## src/rtl/cpu_types_pkg.sv

```systemverilog
// -----------------------------------------------------------------------------
// cpu_types_pkg
// Shared MIPS encodings (opcode_t, funct_t, aluop_t) plus the types and select
// constants used by the multicycle control unit: mcu_state_t, the instruction
// class produced by mcu_decode, the decode_t bundle and the PCsrc / ALUsrc /
// RegDst mux encodings.
// -----------------------------------------------------------------------------
package cpu_types_pkg;

    typedef enum logic [5:0] {
        RTYPE = 6'h00,
        J     = 6'h02,
        JAL   = 6'h03,
        BEQ   = 6'h04,
        BNE   = 6'h05,
        ADDI  = 6'h08,
        ADDIU = 6'h09,
        SLTI  = 6'h0A,
        SLTIU = 6'h0B,
        ANDI  = 6'h0C,
        ORI   = 6'h0D,
        XORI  = 6'h0E,
        LUI   = 6'h0F,
        LW    = 6'h23,
        SW    = 6'h2B,
        HALT  = 6'h3F
    } opcode_t;

    typedef enum logic [5:0] {
        SLL  = 6'h00,
        SRL  = 6'h02,
        JR   = 6'h08,
        ADD  = 6'h20,
        ADDU = 6'h21,
        SUB  = 6'h22,
        SUBU = 6'h23,
        AND  = 6'h24,
        OR   = 6'h25,
        XOR  = 6'h26,
        NOR  = 6'h27,
        SLT  = 6'h2A,
        SLTU = 6'h2B
    } funct_t;

    typedef enum logic [3:0] {
        ALU_SLL  = 4'd0,
        ALU_SRL  = 4'd1,
        ALU_ADD  = 4'd2,
        ALU_SUB  = 4'd3,
        ALU_AND  = 4'd4,
        ALU_OR   = 4'd5,
        ALU_XOR  = 4'd6,
        ALU_NOR  = 4'd7,
        ALU_SLT  = 4'd8,
        ALU_SLTU = 4'd9
    } aluop_t;

    typedef enum logic [2:0] {
        FETCH  = 3'd0,
        DECODE = 3'd1,
        EXEC   = 3'd2,
        MEM    = 3'd3,
        WB     = 3'd4,
        HALTED = 3'd5,
        EXC    = 3'd6
    } mcu_state_t;

    // Coarse instruction class: tells the FSM which path through the states to take.
    typedef enum logic [3:0] {
        CLS_NOP,
        CLS_ALU,
        CLS_LW,
        CLS_SW,
        CLS_BEQ,
        CLS_BNE,
        CLS_J,
        CLS_JAL,
        CLS_JR,
        CLS_LUI,
        CLS_HALT
    } iclass_t;

    typedef struct packed {
        iclass_t    cls;
        aluop_t     aluop;
        logic [1:0] alusrc;
        logic [1:0] regdst;
        logic       memtoreg;
        logic       illegal;
    } decode_t;

    localparam logic [2:0] PCSRC_PC4 = 3'd0;
    localparam logic [2:0] PCSRC_JR  = 3'd2;
    localparam logic [2:0] PCSRC_J   = 3'd3;
    localparam logic [2:0] PCSRC_BNE = 3'd4;
    localparam logic [2:0] PCSRC_BEQ = 3'd5;
    localparam logic [2:0] PCSRC_VEC = 3'd6;

    localparam logic [1:0] ALUSRC_RT    = 2'd0;
    localparam logic [1:0] ALUSRC_SHAMT = 2'd1;
    localparam logic [1:0] ALUSRC_SIMM  = 2'd2;
    localparam logic [1:0] ALUSRC_ZIMM  = 2'd3;

    localparam logic [1:0] REGDST_RD = 2'd0;
    localparam logic [1:0] REGDST_RT = 2'd1;
    localparam logic [1:0] REGDST_RA = 2'd2;

endpackage

```

## src/rtl/mcu_decode.sv

```systemverilog
// -----------------------------------------------------------------------------
// mcu_decode
// Purely combinational instruction decoder. Maps opcode/funct to an
// instruction class plus the ALU operation, ALU operand select, destination
// register select and memory write-back flag. Encodings match the original
// single-cycle decoder.
//   opcode  in  6   IR[31:26]
//   funct   in  6   IR[5:0]
//   dec     out     decode_t bundle {cls, aluop, alusrc, regdst, memtoreg, illegal}
// -----------------------------------------------------------------------------
module mcu_decode
    import cpu_types_pkg::*;
(
    input  logic [5:0] opcode,
    input  logic [5:0] funct,
    output decode_t    dec
);

    always_comb begin
        // NOTE: every field gets a default before the case so no path can infer a latch.
        dec.cls      = CLS_NOP;
        dec.aluop    = ALU_SLL;
        dec.alusrc   = ALUSRC_RT;
        dec.regdst   = REGDST_RT;
        dec.memtoreg = 1'b0;
        dec.illegal  = 1'b0;

        case (opcode_t'(opcode))
            RTYPE: begin
                dec.cls    = CLS_ALU;
                dec.regdst = REGDST_RD;
                case (funct_t'(funct))
                    SLL:       begin dec.aluop = ALU_SLL; dec.alusrc = ALUSRC_SHAMT; end
                    SRL:       begin dec.aluop = ALU_SRL; dec.alusrc = ALUSRC_SHAMT; end
                    JR:        dec.cls   = CLS_JR;
                    ADD, ADDU: dec.aluop = ALU_ADD;
                    SUB, SUBU: dec.aluop = ALU_SUB;
                    AND:       dec.aluop = ALU_AND;
                    OR:        dec.aluop = ALU_OR;
                    XOR:       dec.aluop = ALU_XOR;
                    NOR:       dec.aluop = ALU_NOR;
                    SLT:       dec.aluop = ALU_SLT;
                    SLTU:      dec.aluop = ALU_SLTU;
                    default: begin
                        dec.cls     = CLS_NOP;
                        dec.illegal = 1'b1;
                    end
                endcase
            end
            ADDI, ADDIU: begin dec.cls = CLS_ALU; dec.aluop = ALU_ADD;  dec.alusrc = ALUSRC_SIMM; end
            SLTI:        begin dec.cls = CLS_ALU; dec.aluop = ALU_SLT;  dec.alusrc = ALUSRC_SIMM; end
            SLTIU:       begin dec.cls = CLS_ALU; dec.aluop = ALU_SLTU; dec.alusrc = ALUSRC_SIMM; end
            ANDI:        begin dec.cls = CLS_ALU; dec.aluop = ALU_AND;  dec.alusrc = ALUSRC_ZIMM; end
            ORI:         begin dec.cls = CLS_ALU; dec.aluop = ALU_OR;   dec.alusrc = ALUSRC_ZIMM; end
            XORI:        begin dec.cls = CLS_ALU; dec.aluop = ALU_XOR;  dec.alusrc = ALUSRC_ZIMM; end
            LUI:         dec.cls = CLS_LUI;
            LW: begin
                dec.cls      = CLS_LW;
                dec.aluop    = ALU_ADD;
                dec.alusrc   = ALUSRC_SIMM;
                dec.memtoreg = 1'b1;
            end
            SW:   begin dec.cls = CLS_SW;  dec.aluop = ALU_ADD; dec.alusrc = ALUSRC_SIMM; end
            BEQ:  begin dec.cls = CLS_BEQ; dec.aluop = ALU_SUB; end
            BNE:  begin dec.cls = CLS_BNE; dec.aluop = ALU_SUB; end
            J:    dec.cls = CLS_J;
            JAL:  dec.cls = CLS_JAL;
            HALT: dec.cls = CLS_HALT;
            default: dec.illegal = 1'b1;
        endcase
    end

endmodule

```

## src/rtl/multicycle_control_unit.sv

```systemverilog
// -----------------------------------------------------------------------------
// multicycle_control_unit
// Multicycle MIPS control: latches each instruction into IR and sequences
// FETCH/DECODE/EXEC/MEM/WB, holding iREN/dREN/dWEN until ihit/dhit. A watchdog
// halts the core (bus_err, halt) when a memory handshake stalls for
// TIMEOUT_CYC cycles; TIMEOUT_CYC = 0 disables it.
//
// Build option: define MCU_EXCEPTION_EN to trap unknown encodings into the EXC
// state (PC <- exception vector) and expose exc / exc_cause. Without it,
// unknown encodings execute as NOPs.
//
// Ports:
//   CLK, RST                 clock (rising edge), async active-high reset
//   imemload, ihit, dhit     instruction word and cache handshakes
//   zero                     ALU zero flag, sampled in EXEC
//   iREN, dREN, dWEN         memory request strobes
//   PCWrite, PCsrc           PC load enable and PC mux select
//   aluop, ALUsrc            ALU operation and operand-B select
//   RegDst, RegWrite         register file destination select / write enable
//   MemtoReg, lui            write-back source selects
//   rs, rt, rd, shamt, imm, addr   IR fields
//   halt, bus_err            sticky halt and watchdog-expiry flags
//   exc, exc_cause           exception pulse and cause (MCU_EXCEPTION_EN only)
//   state                    current FSM state (debug)
// -----------------------------------------------------------------------------
module multicycle_control_unit
    import cpu_types_pkg::*;
#(
    parameter int TIMEOUT_CYC = 256
) (
    input  logic        CLK,
    input  logic        RST,
    input  logic [31:0] imemload,
    input  logic        ihit,
    input  logic        dhit,
    input  logic        zero,
    output logic        iREN,
    output logic        dREN,
    output logic        dWEN,
    output logic        PCWrite,
    output logic [2:0]  PCsrc,
    output aluop_t      aluop,
    output logic [1:0]  ALUsrc,
    output logic [1:0]  RegDst,
    output logic        RegWrite,
    output logic        MemtoReg,
    output logic        lui,
    output logic [4:0]  rs,
    output logic [4:0]  rt,
    output logic [4:0]  rd,
    output logic [4:0]  shamt,
    output logic [15:0] imm,
    output logic [25:0] addr,
    output logic        halt,
    output logic        bus_err,
`ifdef MCU_EXCEPTION_EN
    output logic        exc,
    output logic [5:0]  exc_cause,
`endif
    output mcu_state_t  state
);

    localparam int TMR_W = (TIMEOUT_CYC > 0) ? $clog2(TIMEOUT_CYC + 1) : 1;
    localparam logic [TMR_W-1:0] TMR_LAST = TMR_W'((TIMEOUT_CYC > 0) ? TIMEOUT_CYC - 1 : 0);

    mcu_state_t       cur_state, next_state;
    logic [31:0]      ir;
    logic [TMR_W-1:0] timer, timer_next;
    logic             ir_load;
    logic             waiting;   // state is blocked on a memory handshake
    logic             hit;       // the handshake this state waits on
    logic             expire;
    decode_t          dec;

    mcu_decode u_decode (
        .opcode (ir[31:26]),
        .funct  (ir[5:0]),
        .dec    (dec)
    );

    assign rs    = ir[25:21];
    assign rt    = ir[20:16];
    assign rd    = ir[15:11];
    assign shamt = ir[10:6];
    assign imm   = ir[15:0];
    assign addr  = ir[25:0];
    assign halt  = (cur_state == HALTED);
    assign state = cur_state;

    always_comb begin
        next_state = cur_state;
        iREN       = 1'b0;
        dREN       = 1'b0;
        dWEN       = 1'b0;
        PCWrite    = 1'b0;
        PCsrc      = PCSRC_PC4;
        aluop      = ALU_SLL;
        ALUsrc     = ALUSRC_RT;
        RegDst     = REGDST_RD;
        RegWrite   = 1'b0;
        MemtoReg   = 1'b0;
        lui        = 1'b0;
        ir_load    = 1'b0;
        waiting    = 1'b0;
        hit        = 1'b0;
`ifdef MCU_EXCEPTION_EN
        exc        = 1'b0;
`endif

        case (cur_state)
            FETCH: begin
                iREN    = 1'b1;
                waiting = 1'b1;
                hit     = ihit;
                if (ihit) begin
                    ir_load    = 1'b1;
                    PCWrite    = 1'b1;
                    PCsrc      = PCSRC_PC4;
                    next_state = DECODE;
                end
            end
            DECODE: begin
                if (dec.illegal) begin
`ifdef MCU_EXCEPTION_EN
                    next_state = EXC;
`else
                    next_state = FETCH;
`endif
                end else begin
                    case (dec.cls)
                        CLS_HALT: next_state = HALTED;
                        CLS_J: begin
                            PCWrite    = 1'b1;
                            PCsrc      = PCSRC_J;
                            next_state = FETCH;
                        end
                        CLS_JAL: begin
                            PCWrite    = 1'b1;
                            PCsrc      = PCSRC_J;
                            RegWrite   = 1'b1;
                            RegDst     = REGDST_RA;
                            next_state = FETCH;
                        end
                        CLS_JR: begin
                            PCWrite    = 1'b1;
                            PCsrc      = PCSRC_JR;
                            next_state = FETCH;
                        end
                        CLS_LUI: begin
                            RegWrite   = 1'b1;
                            lui        = 1'b1;
                            RegDst     = REGDST_RT;
                            next_state = FETCH;
                        end
                        CLS_NOP: next_state = FETCH;
                        default: next_state = EXEC;
                    endcase
                end
            end
            EXEC: begin
                aluop  = dec.aluop;
                ALUsrc = dec.alusrc;
                case (dec.cls)
                    CLS_BEQ: begin
                        PCWrite    = zero;
                        PCsrc      = PCSRC_BEQ;
                        next_state = FETCH;
                    end
                    CLS_BNE: begin
                        PCWrite    = ~zero;
                        PCsrc      = PCSRC_BNE;
                        next_state = FETCH;
                    end
                    CLS_LW, CLS_SW: next_state = MEM;
                    default:        next_state = WB;
                endcase
            end
            MEM: begin
                // Address must stay stable for the whole handshake.
                aluop   = ALU_ADD;
                ALUsrc  = ALUSRC_SIMM;
                waiting = 1'b1;
                hit     = dhit;
                if (dec.cls == CLS_LW) dREN = 1'b1;
                else                   dWEN = 1'b1;
                if (dhit) next_state = (dec.cls == CLS_LW) ? WB : FETCH;
            end
            WB: begin
                RegWrite   = 1'b1;
                MemtoReg   = dec.memtoreg;
                RegDst     = dec.regdst;
                next_state = FETCH;
            end
            HALTED: next_state = HALTED;
`ifdef MCU_EXCEPTION_EN
            EXC: begin
                exc        = 1'b1;
                PCWrite    = 1'b1;
                PCsrc      = PCSRC_VEC;
                next_state = FETCH;
            end
`endif
            default: next_state = FETCH;
        endcase

        // A hit on the expiry cycle takes priority, so expiry requires !hit.
        expire = (TIMEOUT_CYC != 0) && waiting && !hit && (timer == TMR_LAST);
        if (expire) next_state = HALTED;

        if ((TIMEOUT_CYC != 0) && waiting && !hit && (next_state == cur_state))
            timer_next = timer + TMR_W'(1);
        else
            timer_next = '0;

        // Reset forces every strobe low right away, even mid-handshake.
        if (RST) begin
            iREN     = 1'b0;
            dREN     = 1'b0;
            dWEN     = 1'b0;
            PCWrite  = 1'b0;
            RegWrite = 1'b0;
            MemtoReg = 1'b0;
            lui      = 1'b0;
            ir_load  = 1'b0;
`ifdef MCU_EXCEPTION_EN
            exc      = 1'b0;
`endif
        end
    end

    // NOTE: state elements use non-blocking assignments so every flop samples pre-edge values.
    always_ff @(posedge CLK or posedge RST) begin
        if (RST) begin
            cur_state <= FETCH;
            // NOTE: IR is reset like any other flop; the field outputs must read 0 during reset.
            ir        <= '0;
            timer     <= '0;
            bus_err   <= 1'b0;
        end else begin
            cur_state <= next_state;
            timer     <= timer_next;
            if (ir_load) ir      <= imemload;
            if (expire)  bus_err <= 1'b1;
        end
    end

`ifdef MCU_EXCEPTION_EN
    // Cause is captured on entry to EXC so it is already valid during the exc pulse.
    always_ff @(posedge CLK or posedge RST) begin
        if (RST) begin
            exc_cause <= '0;
        end else if (cur_state == DECODE && next_state == EXC) begin
            exc_cause <= (ir[31:26] == RTYPE) ? ir[5:0] : ir[31:26];
        end
    end
`endif

endmodule

```

## config.mk

```make
export PLATFORM = asap7
export DESIGN_NAME = multicycle_control_unit
export DESIGN_NICKNAME = d
export VERILOG_FILES = /design/src/rtl/cpu_types_pkg.sv /design/src/rtl/mcu_decode.sv /design/src/rtl/multicycle_control_unit.sv
export SDC_FILE = /design/constraint.sdc
export NUM_CORES = 1
export LEC_CHECK = 0
export ABC_AREA = 0
export BUFFER_PORTS_ARGS = -buffer_cell BUFx2_ASAP7_75t_R
export CORE_ASPECT_RATIO = 0.6
export CORE_MARGIN = 1.2
export CORE_UTILIZATION = 45
export CORNER = TC
export DETAILED_ROUTE_END_ITERATION = 7
export PLACE_DENSITY_LB_ADDON = 0.08
export SLEW_MARGIN = 0
export SYNTH_ARGS = -nofsm -noshare
export SYNTH_HDL_FRONTEND = slang
export SYNTH_SLANG_ARGS = --single-unit
```

## constraint.sdc

```tcl
# times in ps, capacitances in fF
create_clock -name CLK -period 271 [get_ports CLK]
set_input_delay 40.65 -clock CLK [delete_from_list [all_inputs] [get_ports CLK]]
set_output_delay 40.65 -clock CLK [all_outputs]
set_load 0.5 [all_outputs]
```

Yosys cells after proc, flatten, opt, wreduce, memory -nomap -nowiden
Index checks and enable logic that the tools add are counted.
{ "word_totals": {"reg_bits": 45, "inputBits": 37, "out_inout_bits": 85, "elab_cells": 131} }
{ "classes": {"add_sub_neg": 1, "n_eq_ne": 43, "n_mux": 56, "n_bitwise": 1, "reduce_logical": 26} }
{ "op_table": {"columns": ["op", "count"], "rows": [
  ["$eq A6 B6 Y1 const B", 13],
  ["$eq A6 B4 Y1 const B", 9],
  ["$pmux W4 S10", 1],
  ["$pmux W4 S9", 1],
  ["$pmux W4 S8", 1],
  ["$mux W1", 28],
  ["$pmux W3 S2", 4],
  ["$eq A6 B2 Y1 const B", 3],
  ["$reduce_or A2 Y1", 9],
  ["$eq A4 B3 Y1 const B", 4],
  ["$pmux W2 S2", 4],
  ["$pmux W4 S2", 2],
  ["$mux W3", 5],
  ["$pmux W3 S5", 1],
  ["$reduce_or A15 Y1", 1],
  ["$reduce_or A13 Y1", 1],
  ["$eq A4 B4 Y1 const B", 3],
  ["$eq A6 B3 Y1 const B", 2],
  ["$logic_not A6 Y1", 2],
  ["$reduce_or A12 Y1", 1],
  ["$add A9 B1 Y9 const B", 1],
  ["$eq A9 B8 Y1 const B", 1],
  ["$mux W9", 1],
  ["$eq A4 B2 Y1 const B", 2],
  ["18 further kinds", 27]
]} }

Longest topological paths before layout
Gate-level depths: netlist (run 1).
{ "logic_depth": {"word_depth": 13, "mapped_depth": 6, "depth_no_buf": 5} }

By module
A second synthesis (run 1) with hierarchy kept.
{ "unflattened": {"hier_cells": 397, "area_unflattened_um2": 47.108} }
{ "by_module_without_submodules": {"columns": ["mod", "n_inst", "cells_each", "area_per_inst_um2", "seq_area_each_um2"], "rows": [
  ["multicycle_control_unit", 1, 321, 39.978, 17.059],
  ["mcu_decode", 1, 76, 7.130, 0.000]
]} }

Least setup slack after synthesis (run 1)
No wires, ideal clock.
{ "synth_path": {"path_kind": "register to output", "from": "reg ir[30]", "to": "out RegDst[0]", "arrival_ps": 250.4, "required_ps": 230.4, "slack_ps": -20.0, "path_stages_with_launch": 7, "n_path_buf": 1, "cell_sequence": "DFFASRHQNx1 > BUFx4f > NAND2x2 > OR5x1 > OR4x1 > AND4x1 > OA21x2"} }
{ "synth_via": {"elab_chain_len": 7, "elab_cells_between_ends": 26, "classes_between": "17 x eq/ne; 6 x mux; 3 x reduce/logical"} }
{ "synth_rtl": {"columns": ["item", "line_no", "text"], "rows": [
  ["start, declared", "multicycle_control_unit.sv:67", "logic [31:0] ir;"],
  ["start signal, assigned", "multicycle_control_unit.sv:242", "if (ir_load) ir <= imemload;"],
  ["$eq A6 B4 Y1", "mcu_decode.sv:28", "case (opcode_t'(opcode))"],
  ["$reduce_or A7 Y1 (no source line)", null, null],
  ["$pmux W4 S10", "mcu_decode.sv:28", null],
  ["$eq A4 B4 Y1 or $eq A4 B3 Y1 (tied branches)", "multicycle_control_unit.sv:130", "case (dec.cls)"],
  ["$pmux W2 S2", "multicycle_control_unit.sv:130", null],
  ["$mux W2", "multicycle_control_unit.sv:123", "if (dec.illegal) begin"],
  ["$pmux W2 S2 (*)", "multicycle_control_unit.sv:110", "case (cur_state)"],
  ["end, declared", "multicycle_control_unit.sv:44", "output logic [1:0] RegDst,"]
]} }
Mark *: on every way between the ends. The rest lies on a longest branch, timed or not.

Worst setup path after layout (run 1)
{ "layout_path": {"from": "reg ir[26]", "to": "out RegWrite"} }
{ "layout_via": {"elab_chain_len": 9, "elab_cells_between_ends": 27, "classes_between": "17 x eq/ne; 6 x mux; 4 x reduce/logical"} }
{ "layout_rtl": {"columns": ["item", "line_no", "text"], "rows": [
  ["$eq A6 B4 Y1", "mcu_decode.sv:28", null],
  ["$reduce_or A7 Y1 (no source line)", null, null],
  ["$pmux W4 S10", "mcu_decode.sv:28", null],
  ["$eq A4 B4 Y1 or $eq A4 B3 Y1 (tied branches)", "multicycle_control_unit.sv:130", null],
  ["$reduce_or A2 Y1 (no source line)", null, null],
  ["$mux W1", "multicycle_control_unit.sv:130", null],
  ["$mux W1 (*)", "multicycle_control_unit.sv:123", null],
  ["$pmux W1 S2 (*)", "multicycle_control_unit.sv:110", null],
  ["$mux W1 (*)", "multicycle_control_unit.sv:216", "if (RST) begin"],
  ["end, declared", "multicycle_control_unit.sv:45", "output logic RegWrite,"]
]} }
Marks and branches as above.

==> results of run 1 <==
==> cells in the final DEF, fill, tap and decap left out, drive strengths merged <==
master and count:
OA31 1, AO21 34, OR3 7, OA33 1, INV 40, AO32 2
OA211 4, AND5 3, OAI22 1, NOR3 1, NAND2 16, XOR2 3
NOR2 7, TIEHI 45, BUF 225, AND4 12, AND3 14, OA21 43
OR2 2, OR5 4, CKINVDC 1, AOI211 2, XNOR2 1, DFFASRHQN 45
AND2 14, OR4 9, OAI21 5
==> sequential cells by signal, indices dropped and copies added, names as in the netlist <==
| register | flops |
|---|---|
| ir | 32 |
| timer | 9 |
| state | 3 |
| bus_err | 1 |
==> layout make-up <==
cell class	instances	area, um^2	share of cell area, %
Clock buffer	5	0.510	0.846
Clock inverter	3	0.525	0.870
Inverter	38	1.82	3.02
Multi-Input combinational cell	186	18.9	31.3
Sequential cell	45	17.1	28.3
Tap cell	54	1.57	2.61
Tie cell	45	1.97	3.26
Timing Repair Buffer	220	18.0	29.8
==> how the worst min path moves through the flow <==
stage | from | to | slack [ps] | cells after the start
after floorplan | imemload[0] | ir[0] | 51 | 1
after global placement | bus_err | bus_err | 56 | 1
after detailed placement | RST | timer[2] | 57 | 2
after CTS | imemload[30] | ir[30] | 0.9 | 2
after global routing | RST | timer[1] | 4 | 3
final | RST | timer[2] | 6 | 3
==> kinds of logic after synthesis <==
group	count (synthesis)
XOR/XNOR	4
other	1
flip-flops	45
buffers and inverters	120
AND/OR/NAND/NOR	89
AO/OA/AOI/OAI	93
==> per-stage QoR <==
stage / setup TNS (ps) / utilization, %
3_5_place_dp: -278 / 59.1
6_report: -1313 / 65.5
4_1_cts: -1319 / 65.2
2_1_floorplan: -44.6 / -
5_1_grt: -1494 / 65.5
3_3_place_gp: -232 / 59.1
==> worst max-delay path, cell delays in order (launching register included) <==
cell	delay, ps
DFFASRHQNx1_ASAP7_75t_R	77
INVx2_ASAP7_75t_R	13
OR5x1_ASAP7_75t_R	59
OR4x1_ASAP7_75t_R	48
AND4x2_ASAP7_75t_R	28
OA31x2_ASAP7_75t_R	24
BUFx3_ASAP7_75t_R	18
==> per-layer routing <==
metal / track usage [%] / share of wire (%) / up-vias / wire, um
M6: 0 / 0 / 0 / 0
M4: 3.95 / 13 / 71 / 146
M3: 15.9 / 41 / 309 / 467
M2: 22.3 / 41 / 2070 / 465
M7: 0 / 0 / - / 0
M1: - / - / 1459 / -
M5: 2.98 / 5.3 / 0 / 61
==> where the power goes <==
| part | internal [W] | switching, W |
|---|---|---|
| combinational | 0.0000142 | 0.0000156 |
| sequential | 0.000111 | 0 |
| clock | 0.0000411 | 0.0000747 |
==> what timing repair did <==
| item | CTS | global route |
|---|---|---|
| setup buffers | 17 | 1 |
| endpoints found under the setup margin | 23 | 24 |
| endpoints found under the hold margin | 36 | 1 |
| resized for setup | 36 | 4 |
| hold buffers | 32 | 1 |
| pin swaps | 22 | 9 |
==> impl_metrics.csv, run 1 <==
group,metric,value,unit
placed_design,dpl_cell_area,54.4,um^2
global_route,total_global_route_track_usage,9.20,%
placed_design,dp_hpwl,843,um
critical_path,cp-end-kind,"output port",
critical_path,start_kind,"flop",
sta,min_period_over_period,136,%
logic_synthesis,netlist.area_leader.share,39.2,%
critical_path,cp.arrival,327,ps
logic_synthesis,synthesized_area_fraction_occupied_by_ao_oa_aoi_and_oai_cells,21.9,%
pwr,power,0.000257,W
logic_synthesis,synth_comb_area_leader,"compound AO/OA/AOI/OAI gates",
clocking,htree_levels,2,
routing,drt_pre_antenna_iters,2,
finish,instances_no_fill,596,
die,die_y,10.0,um
clocking,cts_max_path_buffers,2,
global_route,grt.overflow.total,0,
logic_synthesis,syn-instance-count,352,
finish,syn_to_final_growth,38.8,%
status,outcome,"complete, but fails checks",
clocking,cts_buffers,5,
placed_design,port_buffers,121,
routing,drcViolationCount,0,
logic_synthesis,synth.yosys.seq_area_share,39.2,%
routing,drt-initial-drc-count,102,
clocking,clk-insertion-delay-late,59,ps
logic_synthesis,synth-xor-area-share,1.48,%
sta,finalWorstSetupSlack,-96.3,ps
logic_synthesis,synth.top_cells.by_area,"DFFASRHQNx1_ASAP7_75t_R, BUFx2_ASAP7_75t_R, OA21x2_ASAP7_75t_R",
finish,filler_cell_count,519,
pwr,leakagePower,66.6,nW
placed_design,dpl_worst_slack,-39.0,ps
logic_synthesis,yosys_warnings,1,
clocking,tritoncts,"done",
global_route,grt_max_degree,35,
critical_path,rrSetupSlack,-12,ps
clocking,clkSinkCount,45,
clocking,root_buffer,"BUFx4_ASAP7_75t_R",
die,top_level_ports,122,
job,drv_cap,0,
clocking,cts_clock_pin_slew_for_the_worst_setup_and_hold_paths,29,ps
logic_synthesis,async_flop_share,100,%
sta,final.setup_skew,3.74,ps
sta,worst_max_slew_pin_slew,79.8,ps
sta,hold_ws,6.07,ps
logic_synthesis,synth.distinct_cells,33,
sta,timing.fmax,2720,MHz
critical_path,crit_path_max_fanout,4,
finish,post_route_cells_drive_above_1_share,57.7,%
routing,wl_per_cell,1.91,um
logic_synthesis,synth_area_leader_cell,"DFFASRHQNx1_ASAP7_75t_R",
logic_synthesis,netlist_top_cells_count,"BUFx2_ASAP7_75t_R, DFFASRHQNx1_ASAP7_75t_R, OA21x2_ASAP7_75t_R, INVx1_ASAP7_75t_R, AO21x1_ASAP7_75t_R",
critical_path,crit-reg2reg-launch,"ir[26]",
logic_synthesis,synth_fa_ha_area_share,0,%
sta,rsz0062_at_grt,"yes",
logic_synthesis,ys_dominant_reg_cell,"DFFASRHQNx1_ASAP7_75t_R",
logic_synthesis,synth_area_per_cell,0.124,um^2
logic_synthesis,synthesized_area_fraction_occupied_by_and_or_nand_nor_cells,19.5,%
finish,n_antenna_cell,0,
critical_path,worst_r2r_path_depth,7,
die,floorplan.initialDensity,47.2,%
logic_synthesis,most_instantiated_library_cell_after_synthesis,"BUFx2_ASAP7_75t_R",
pwr,irDropWorstVdd,0.00230,V
logic_synthesis,synth.cell_area,43.5,um^2
sta,report.final.hold_viol_count,0,
die,chipWidth,15.1,um
critical_path,crit_path_end,"RegWrite",
finish,fin_area,60.3,um^2
routing,via_per_inst,6.56,
die,placementRows,27,
logic_synthesis,synth_seq_cells,45,
die,die-area,151,um^2
status,violated_checks,"negative setup slack",
critical_path,criticalPathCategory,"reg -> out",
finish,net_count_of_the_finished_layout,578,
sta,timing.final.crit_period,367,ps
placed_design,place.gp.congestion,0.577,
sta,timing.final.setup_violations,20,
critical_path,r2r-end,"state[1]",
routing,antenna_left,0,
routing,num_vias,3909,
global_route,first_global_vias,3574,
placed_design,place_inst,540,
min_path,min_path_type,"in -> async",
global_route,first_pass_grt_wire_length,1.78,mm
critical_path,worst_ep_required_time,230,ps
sta,slew_viol_final,0,
die,core,92.1,um^2
critical_path,critical_path.startpoint,"ir[26]",
pwr,cellPowerDensity,4260,nW/um^2
routing,routed_wirelength,1.14,mm
sta,worst_slew_margin_rel,75.1,%
(Power assumes the default switching activity.)
==> inputs of run 2 (changes only) <==
--- a/config.mk
+++ b/config.mk
@@ -5,9 +5,9 @@
 export SDC_FILE = /design/constraint.sdc
 export NUM_CORES = 1
 export LEC_CHECK = 0
-export ABC_AREA = 0
+export ABC_AREA = 1
 export BUFFER_PORTS_ARGS = -buffer_cell BUFx2_ASAP7_75t_R
-export CORE_ASPECT_RATIO = 0.6
+export CORE_ASPECT_RATIO = 0.7
 export CORE_MARGIN = 1.2
 export CORE_UTILIZATION = 45
 export CORNER = TC
==> run 2 against run 1 <==
Against the previous run: the flow still finishes with violations (negative setup slack); hold slack better by 5.6 ps; die area is 2.2% higher; synthesized area is 3.4% higher; sequential cell count stayed put; cell count is 4.4% higher; total power grew to 5.5 times the previous value; combinational power increased to 32 times the previous value; clock-buffer cell count grew 3; wire length decreased by 4.0%; synthesized cell count grew 6.0%; clock skew rose by 0.32 ps; worst setup slack got worse by 4.2 ps.
==> impl_metrics.csv, run 2 <==
group,metric,value,unit
status,outcome,"complete, but fails checks",
status,violated_checks,"negative setup slack",
critical_path,cp_max_stage_delay,70,ps
global_route,first_global_vias,3512,
sta,min_period_over_period,137,%
die,die-area,154,um^2
critical_path,cp_max_delay_cell,"DFFASRHQNx1_ASAP7_75t_R",
logic_synthesis,synth.yosys.seq_area_share,37.9,%
clocking,tritoncts,"done",
sta,worst_slew_margin_rel,80.6,%
routing,num_vias,3767,
logic_synthesis,synth_area_leader_cell,"DFFASRHQNx1_ASAP7_75t_R",
routing,antenna_left,0,
logic_synthesis,synth.distinct_cells,32,
logic_synthesis,synth_area_per_cell,0.121,um^2
logic_synthesis,ys_dominant_reg_cell,"DFFASRHQNx1_ASAP7_75t_R",
pwr,leakagePower,60.3,nW
finish,post_route_cells_drive_above_1_share,49.6,%
placed_design,port_buffers,121,
sta,timing.fmax,2690,MHz
min_path,min-delay-start,"imemload[25]",
global_route,grt_max_degree,33,
clocking,cts_clock_pin_slew_for_the_worst_setup_and_hold_paths,26,ps
routing,route.m4.wl,98,um
critical_path,cp.arrival,331,ps
placed_design,place.gp.congestion,0.562,
critical_path,crit-reg2reg-launch,"ir[28]",
critical_path,cp-end-kind,"output port",
routing,via_per_inst,6.06,
finish,register_with_the_most_flip_flops,"ir",
routing,wirelength_m2,438,um
logic_synthesis,async_flop_share,100,%
critical_path,critical_path.most_common_cell,"AOI21x1_ASAP7_75t_R",
logic_synthesis,netlist_top_cells_count,"BUFx2_ASAP7_75t_R, INVx1_ASAP7_75t_R, AND3x1_ASAP7_75t_R, DFFASRHQNx1_ASAP7_75t_R, AO21x1_ASAP7_75t_R",
clocking,cts_max_path_buffers,2,
critical_path,critical_path.startpoint,"ir[28]",
die,floorplan.initialDensity,46.7,%
logic_synthesis,syn-instance-count,373,
global_route,total_global_route_track_usage,8.43,%
clocking,root_buffer,"BUFx4_ASAP7_75t_R",
sta,report.final.hold_viol_count,0,
clocking,cts_buffers,5,
die,top_level_ports,122,
clocking,clkSinkCount,45,
placed_design,dp_hpwl,825,um
routing,drcViolationCount,0,
critical_path,critical_path.cell_chain,"BUFx3, AND2x4, AND3x4, AOI21x1, NAND2x1, NOR2x1, NOR2x2, AOI21x1, AOI21x1, BUFx3",
logic_synthesis,synth.cell_area,45.0,um^2
clocking,clk-insertion-delay-late,58,ps
global_route,grt.overflow.total,0,
critical_path,crit_path_max_fanout,5,
pwr,irDropWorstVdd,0.00586,V
routing,routed_wirelength,1.10,mm
logic_synthesis,synth-xor-area-share,2.14,%
sta,timing.final.crit_period,372,ps
critical_path,critical_path.n_buffers_inverters,2,
die,core,96.2,um^2
finish,syn_to_final_growth,45.4,%
routing,drt-initial-drc-count,42,
sta,slew_viol_final,0,
sta,rsz0062_at_grt,"yes",
job,drv_cap,0,
critical_path,start_kind,"flop",
logic_synthesis,synth_comb_area_leader,"simple AND/OR/NAND/NOR gates",
die,placementRows,30,
min_path,min_path_type,"in -> reg",
logic_synthesis,synth_fa_ha_area_share,0,%
sta,finalWorstSetupSlack,-101,ps
sta,final.setup_skew,4.06,ps
pwr,cellPowerDensity,21600,nW/um^2
critical_path,criticalPathCategory,"reg -> out",
logic_synthesis,yosys_warnings,1,
finish,n_antenna_cell,0,
sta,worst_max_slew_pin_slew,62.0,ps
routing,drt_pre_antenna_iters,2,
finish,layout.cells.most_common_list,"BUFx2_ASAP7_75t_R, BUFx3_ASAP7_75t_R, AND3x1_ASAP7_75t_R, DFFASRHQNx1_ASAP7_75t_R, TIEHIx1_ASAP7_75t_R",
routing,wl_per_cell,1.76,um
logic_synthesis,synthesized_area_fraction_occupied_by_and_or_nand_nor_cells,28.0,%
routing,dr_wl_m3,484,um
critical_path,worst_ep_required_time,230,ps
logic_synthesis,netlist.area_leader.share,37.9,%
die,chipWidth,14.3,um
logic_synthesis,most_instantiated_library_cell_after_synthesis,"BUFx2_ASAP7_75t_R",
global_route,first_pass_grt_wire_length,1.68,mm
critical_path,critical_path.top_delay_family,"simple AND/OR/NAND/NOR gates",
logic_synthesis,synth_seq_cells,45,
clocking,htree_levels,2,
placed_design,dpl_worst_slack,-37.1,ps
sta,timing.final.setup_violations,40,
finish,net_count_of_the_finished_layout,598,
die,die_y,10.8,um
logic_synthesis,synth.top_cells.by_area,"DFFASRHQNx1_ASAP7_75t_R, BUFx2_ASAP7_75t_R, AND3x1_ASAP7_75t_R",
logic_synthesis,synthesized_area_fraction_occupied_by_ao_oa_aoi_and_oai_cells,14.1,%
finish,final_core_utilization,68.0,%
finish,largest_reg_flops,32,
finish,layout.cells.most_common,"BUFx2_ASAP7_75t_R",
run 2: kinds of logic (layout without fill, tap and decap cells):
| kind of cell | after synthesis | in the layout |
|---|---|---|
| buf+inv | 129 | 274 |
| simple gates | 128 | 128 |
| compound gates | 64 | 64 |
| flops | 45 | 45 |
| xor+xnor | 6 | 6 |
| other cells | 1 | 45 |
run 2: cell type report:
class	count	area, um^2
timing repair buffer	211	19.2
clock buffer	8	0.991
sequential	45	17.1
inverter	55	2.58
tie	45	1.97
fill	539	30.8
multi-input combinational	198	21.9
tap	60	1.75
run 2: timing repair:
item	in CTS	in global routing
endpoints found under the hold margin	0	0
setup endpoints to repair	28	63
cloned	1	4
hold buffers	0	0
pin swaps	27	21
resized for setup	59	35
setup buffers	20	9
run 2: per-stage QoR:
stage	cell area (um^2)	total power (W)	TNS, ps	hold WS, ps	cells
2_1_floorplan	47.2	0.000886	-287	59.6	417
3_3_place_gp	57.7	0.00110	-403	68.4	584
3_5_place_dp	57.7	0.00110	-461	69.6	584
4_1_cts	63.0	0.00135	-1823	10.2	613
5_1_grt	65.4	0.00147	-2397	8.14	622
6_report	65.4	0.00141	-1855	11.7	622
run 2: worst min-delay path, cell delays in order:
cell and delay [ps]:
BUFx2_ASAP7_75t_R 15, AND3x1_ASAP7_75t_R 14, AO21x1_ASAP7_75t_R 17
run 2: report_power, final:
| group | switching (W) | internal [W] |
|---|---|---|
| sequential | 0.0000459 | 0.000281 |
| combinational | 0.000439 | 0.000515 |
| clock | 0.0000629 | 0.0000679 |
| total | 0.000548 | 0.000864 |
run 2: final timing paths:
check,end,slack (ps),depth (start not counted)
worst max-delay path,RegWrite,-101,10
worst min-delay path,ir[25],12,3
worst max register to register,timer[4],-51,12
worst min register to register,bus_err,68,2
max in group asynchronous,ir[3],213,3
min in group asynchronous,timer[6],26,3
run 2: metal layers:
metal	vias to the layer above	global-route usage [%]	part of all wire (%)
M7	-	0	0
M6	0	0	0
M5	0	3.02	6.8
M4	83	3.26	8.9
M3	229	16.0	44
M2	2001	18.9	40
M1	1454	-	-
==> inputs of run 3 (changes only) <==
--- a/config.mk
+++ b/config.mk
@@ -16,4 +16,6 @@
 export SLEW_MARGIN = 0
 export SYNTH_ARGS = -nofsm -noshare
 export SYNTH_HDL_FRONTEND = slang
+export SYNTH_HIERARCHICAL = 1
+export SYNTH_MINIMUM_KEEP_SIZE = 0
 export SYNTH_SLANG_ARGS = --single-unit
==> run 3 against run 2 <==
Against the previous run: wire length increased by 9.7%; the run still ends with negative setup slack unresolved; worst setup slack got worse by 77 ps; register-to-register slack got worse by 110 ps; largest cell class unchanged; via count increased by 12%; synthesized area increased by 15%; critical path type unchanged; largest power group unchanged; clock power decreased by 5%; cell count increased by 14%.
==> impl_metrics.csv, run 3 <==
group,metric,value,unit
status,outcome,"complete, but fails checks",
status,violated_checks,"negative setup slack",
placed_design,port_buffers,121,
critical_path,critical_path.cell_chain,"INVx2, NOR2x2, BUFx6f, NAND2x2, NOR2x2, NOR2x2, NAND3x1, OAI21x1, INVx1, NAND2x1, NOR2x1, INVx1, OR3x1, INVx1, OR3x1, AND2x2, BUFx3",
finish,net_count_of_the_finished_layout,683,
finish,register_with_the_most_flip_flops,"ir",
logic_synthesis,yosys_warnings,33,
sta,worst_slew_margin_rel,80.0,%
critical_path,rrSetupSlack,-162,ps
clocking,cts_buffers,5,
pwr,irDropWorstVdd,0.00603,V
routing,drt_pre_antenna_iters,4,
logic_synthesis,synth.cell_area,51.9,um^2
sta,tns,-3875,ps
logic_synthesis,async_flop_share,100,%
sta,min_period_over_period,166,%
logic_synthesis,ys_dominant_reg_cell,"DFFASRHQNx1_ASAP7_75t_R",
pwr,cellPowerDensity,24300,nW/um^2
routing,num_vias,4217,
finish,seqCellArea,17.1,um^2
routing,route.m4.wl,166,um
min_path,min_path_type,"in -> async",
sta,slew_viol_final,0,
die,chipWidth,15.2,um
finish,final_core_utilization,65.6,%
clocking,clk-insertion-delay-late,59,ps
logic_synthesis,synth_comb_area_leader,"simple AND/OR/NAND/NOR gates",
logic_synthesis,synth_seq_cells,45,
clocking,htree_levels,2,
sta,timing.final.setup_violations,31,
routing,wl_per_cell,1.69,um
global_route,first_global_vias,4010,
logic_synthesis,synth_area_leader_cell,"DFFASRHQNx1_ASAP7_75t_R",
routing,dr_wl_m3,506,um
critical_path,cp_max_delay_cell,"DFFASRHQNx1_ASAP7_75t_R",
placed_design,dpl_worst_slack,-127,ps
routing,drt-initial-drc-count,119,
finish,layout.cells.most_common_list,"BUFx3_ASAP7_75t_R, BUFx2_ASAP7_75t_R, INVx1_ASAP7_75t_R",
clocking,cts_max_path_buffers,2,
placed_design,place_inst,671,
logic_synthesis,synth.top_cells.by_area,"DFFASRHQNx1_ASAP7_75t_R, BUFx2_ASAP7_75t_R, AND3x1_ASAP7_75t_R",
sta,timing.final.crit_period,449,ps
placed_design,place.gp.congestion,0.564,
finish,area_taken_by_multi_input_logic_gates,26.1,um^2
critical_path,cp_max_stage_delay,64,ps
critical_path,cp-end-kind,"output port",
die,floorplan.initialDensity,47.0,%
sta,finalWorstSetupSlack,-178,ps
critical_path,crit_path_max_fanout,4,
finish,post_route_cells_drive_above_1_share,51.0,%
sta,worst_max_slew_pin_slew,64.2,ps
logic_synthesis,synthesized_area_fraction_occupied_by_ao_oa_aoi_and_oai_cells,13.2,%
logic_synthesis,syn-instance-count,434,
finish,n_antenna_cell,0,
sta,report.final.hold_viol_count,0,
clocking,clkSinkCount,45,
critical_path,cp.arrival,408,ps
job,drv_cap,0,
critical_path,start_kind,"flop",
routing,routed_wirelength,1.20,mm
logic_synthesis,netlist_top_cells_count,"BUFx2_ASAP7_75t_R, INVx1_ASAP7_75t_R, AND3x1_ASAP7_75t_R, DFFASRHQNx1_ASAP7_75t_R, AO21x1_ASAP7_75t_R",
global_route,total_global_route_track_usage,8.39,%
clocking,tritoncts,"done",
die,die-area,174,um^2
die,top_level_ports,122,
clocking,root_buffer,"BUFx4_ASAP7_75t_R",
logic_synthesis,synth-xor-area-share,2.47,%
finish,filler_cell_count,615,
routing,via_per_inst,5.93,
finish,largest_reg_flops,32,
routing,drcViolationCount,0,
finish,syn_to_final_growth,39.7,%
global_route,grt.overflow.total,0,
die,core,111,um^2
sta,timing.fmax,2230,MHz
global_route,grt_max_degree,25,
finish,layout.cells.most_common,"BUFx3_ASAP7_75t_R",
logic_synthesis,synth_fa_ha_area_share,0,%
clocking,cts_clock_pin_slew_for_the_worst_setup_and_hold_paths,29,ps
sta,rsz0062_at_grt,"yes",
die,placementRows,32,
pwr,power,0.00176,W
critical_path,criticalPathCategory,"reg -> out",
sta,final.setup_skew,4.55,ps
routing,wirelength_m2,483,um
global_route,first_pass_grt_wire_length,1.87,mm
logic_synthesis,synth.yosys.seq_area_share,32.8,%
logic_synthesis,netlist.area_leader.share,32.8,%
routing,antenna_left,0,
logic_synthesis,most_instantiated_library_cell_after_synthesis,"BUFx2_ASAP7_75t_R",
finish,instances_no_fill,711,
placed_design,dp_hpwl,924,um
pwr,leakagePower,67.1,nW
logic_synthesis,synthesized_area_fraction_occupied_by_and_or_nand_nor_cells,32.7,%
critical_path,worst_ep_required_time,230,ps
die,die_y,11.4,um
logic_synthesis,synth.distinct_cells,35,
logic_synthesis,synth_area_per_cell,0.120,um^2
==> run 3: changes by cell type in the layout (fill, tap and decap cells not counted), moves of 5 or more <==
cell,change
BUFx3_ASAP7_75t_R,+26
NAND2x2_ASAP7_75t_R,+10
OAI21x1_ASAP7_75t_R,+9
NOR2x1_ASAP7_75t_R,+9
BUFx6f_ASAP7_75t_R,+5
NOR2x2_ASAP7_75t_R,+8
BUFx12f_ASAP7_75t_R,-6
NOR3x1_ASAP7_75t_R,+11
INVx2_ASAP7_75t_R,+9
NAND3x1_ASAP7_75t_R,+6
==> run 3: per-stage QoR <==
stage          hold WS, ps  cell area (um^2)
2_1_floorplan         53.9              54.3
3_3_place_gp          56.5              66.9
3_5_place_dp          56.2              66.9
4_1_cts               7.31              71.0
5_1_grt               5.74              72.6
6_report              8.54              72.6
==> run 3: final cells by class <==
class                   count  share of cell area, %
multi-input cells         236                   36.0
tie cells                  46                   2.77
clock inverters             2                  0.281
well taps                  64                   2.57
repair buffers            240                   28.7
flip-flops and latches     45                   23.5
clock buffers               6                  0.985
inverters                  72                   5.12
==> run 3: worst paths after layout <==
check                           depth (start not counted)         start        to
max in group asynchronous                               4           RST    ir[22]
min in group CLK                                        3  imemload[11]    ir[11]
worst max-delay path                                   17        ir[30]  RegWrite
worst min-delay path                                    3           RST  timer[8]
worst min register to register                          1       bus_err   bus_err
worst max register to register                         18        ir[27]  timer[4]
==> run 3: critical path, delay by kind of cell, from the launching register on <==
kind	cells	cell delay, ps
DFF	1	64
buffers and inverters	6	96
and+or+nand+nor	10	173
AOI/OAI and AO/OA	1	13
==> run 3: layer usage <==
metal,global-route usage [%],share of wire (%),vias to the layer above
M4,3.96,14,49
M6,0,0,0
M3,15.2,42,278
M2,19.9,40,2212
M7,0,0,-
M1,-,-,1678
M5,2.05,3.7,0
==> run 3: cells by family (layout without fill, tap and decap cells) <==
kind of cell,Yosys count,after routing
AND/OR/NAND/NOR,159,160
buffers and inverters,152,320
AO/OA/AOI/OAI,68,68
flip-flops,45,45
XOR/XNOR,8,8
other,2,46
==> run 3: what timing repair did <==
item | in CTS | in global routing
gates resized for setup | 41 | 15
setup buffers | 21 | 16
gates cloned | 1 | 1
hold buffers | 1 | 0
endpoints found under the hold margin | 6 | 0
setup endpoints to repair | 30 | 31
pin swaps | 36 | 20
==> run 3: power by group <==
| group | total (W) | switching, W | internal (W) |
|---|---|---|---|
| clock | 0.000125 | 0.0000711 | 0.0000535 |
| combinational | 0.00132 | 0.000665 | 0.000658 |
| sequential | 0.000312 | 0.0000310 | 0.000281 |
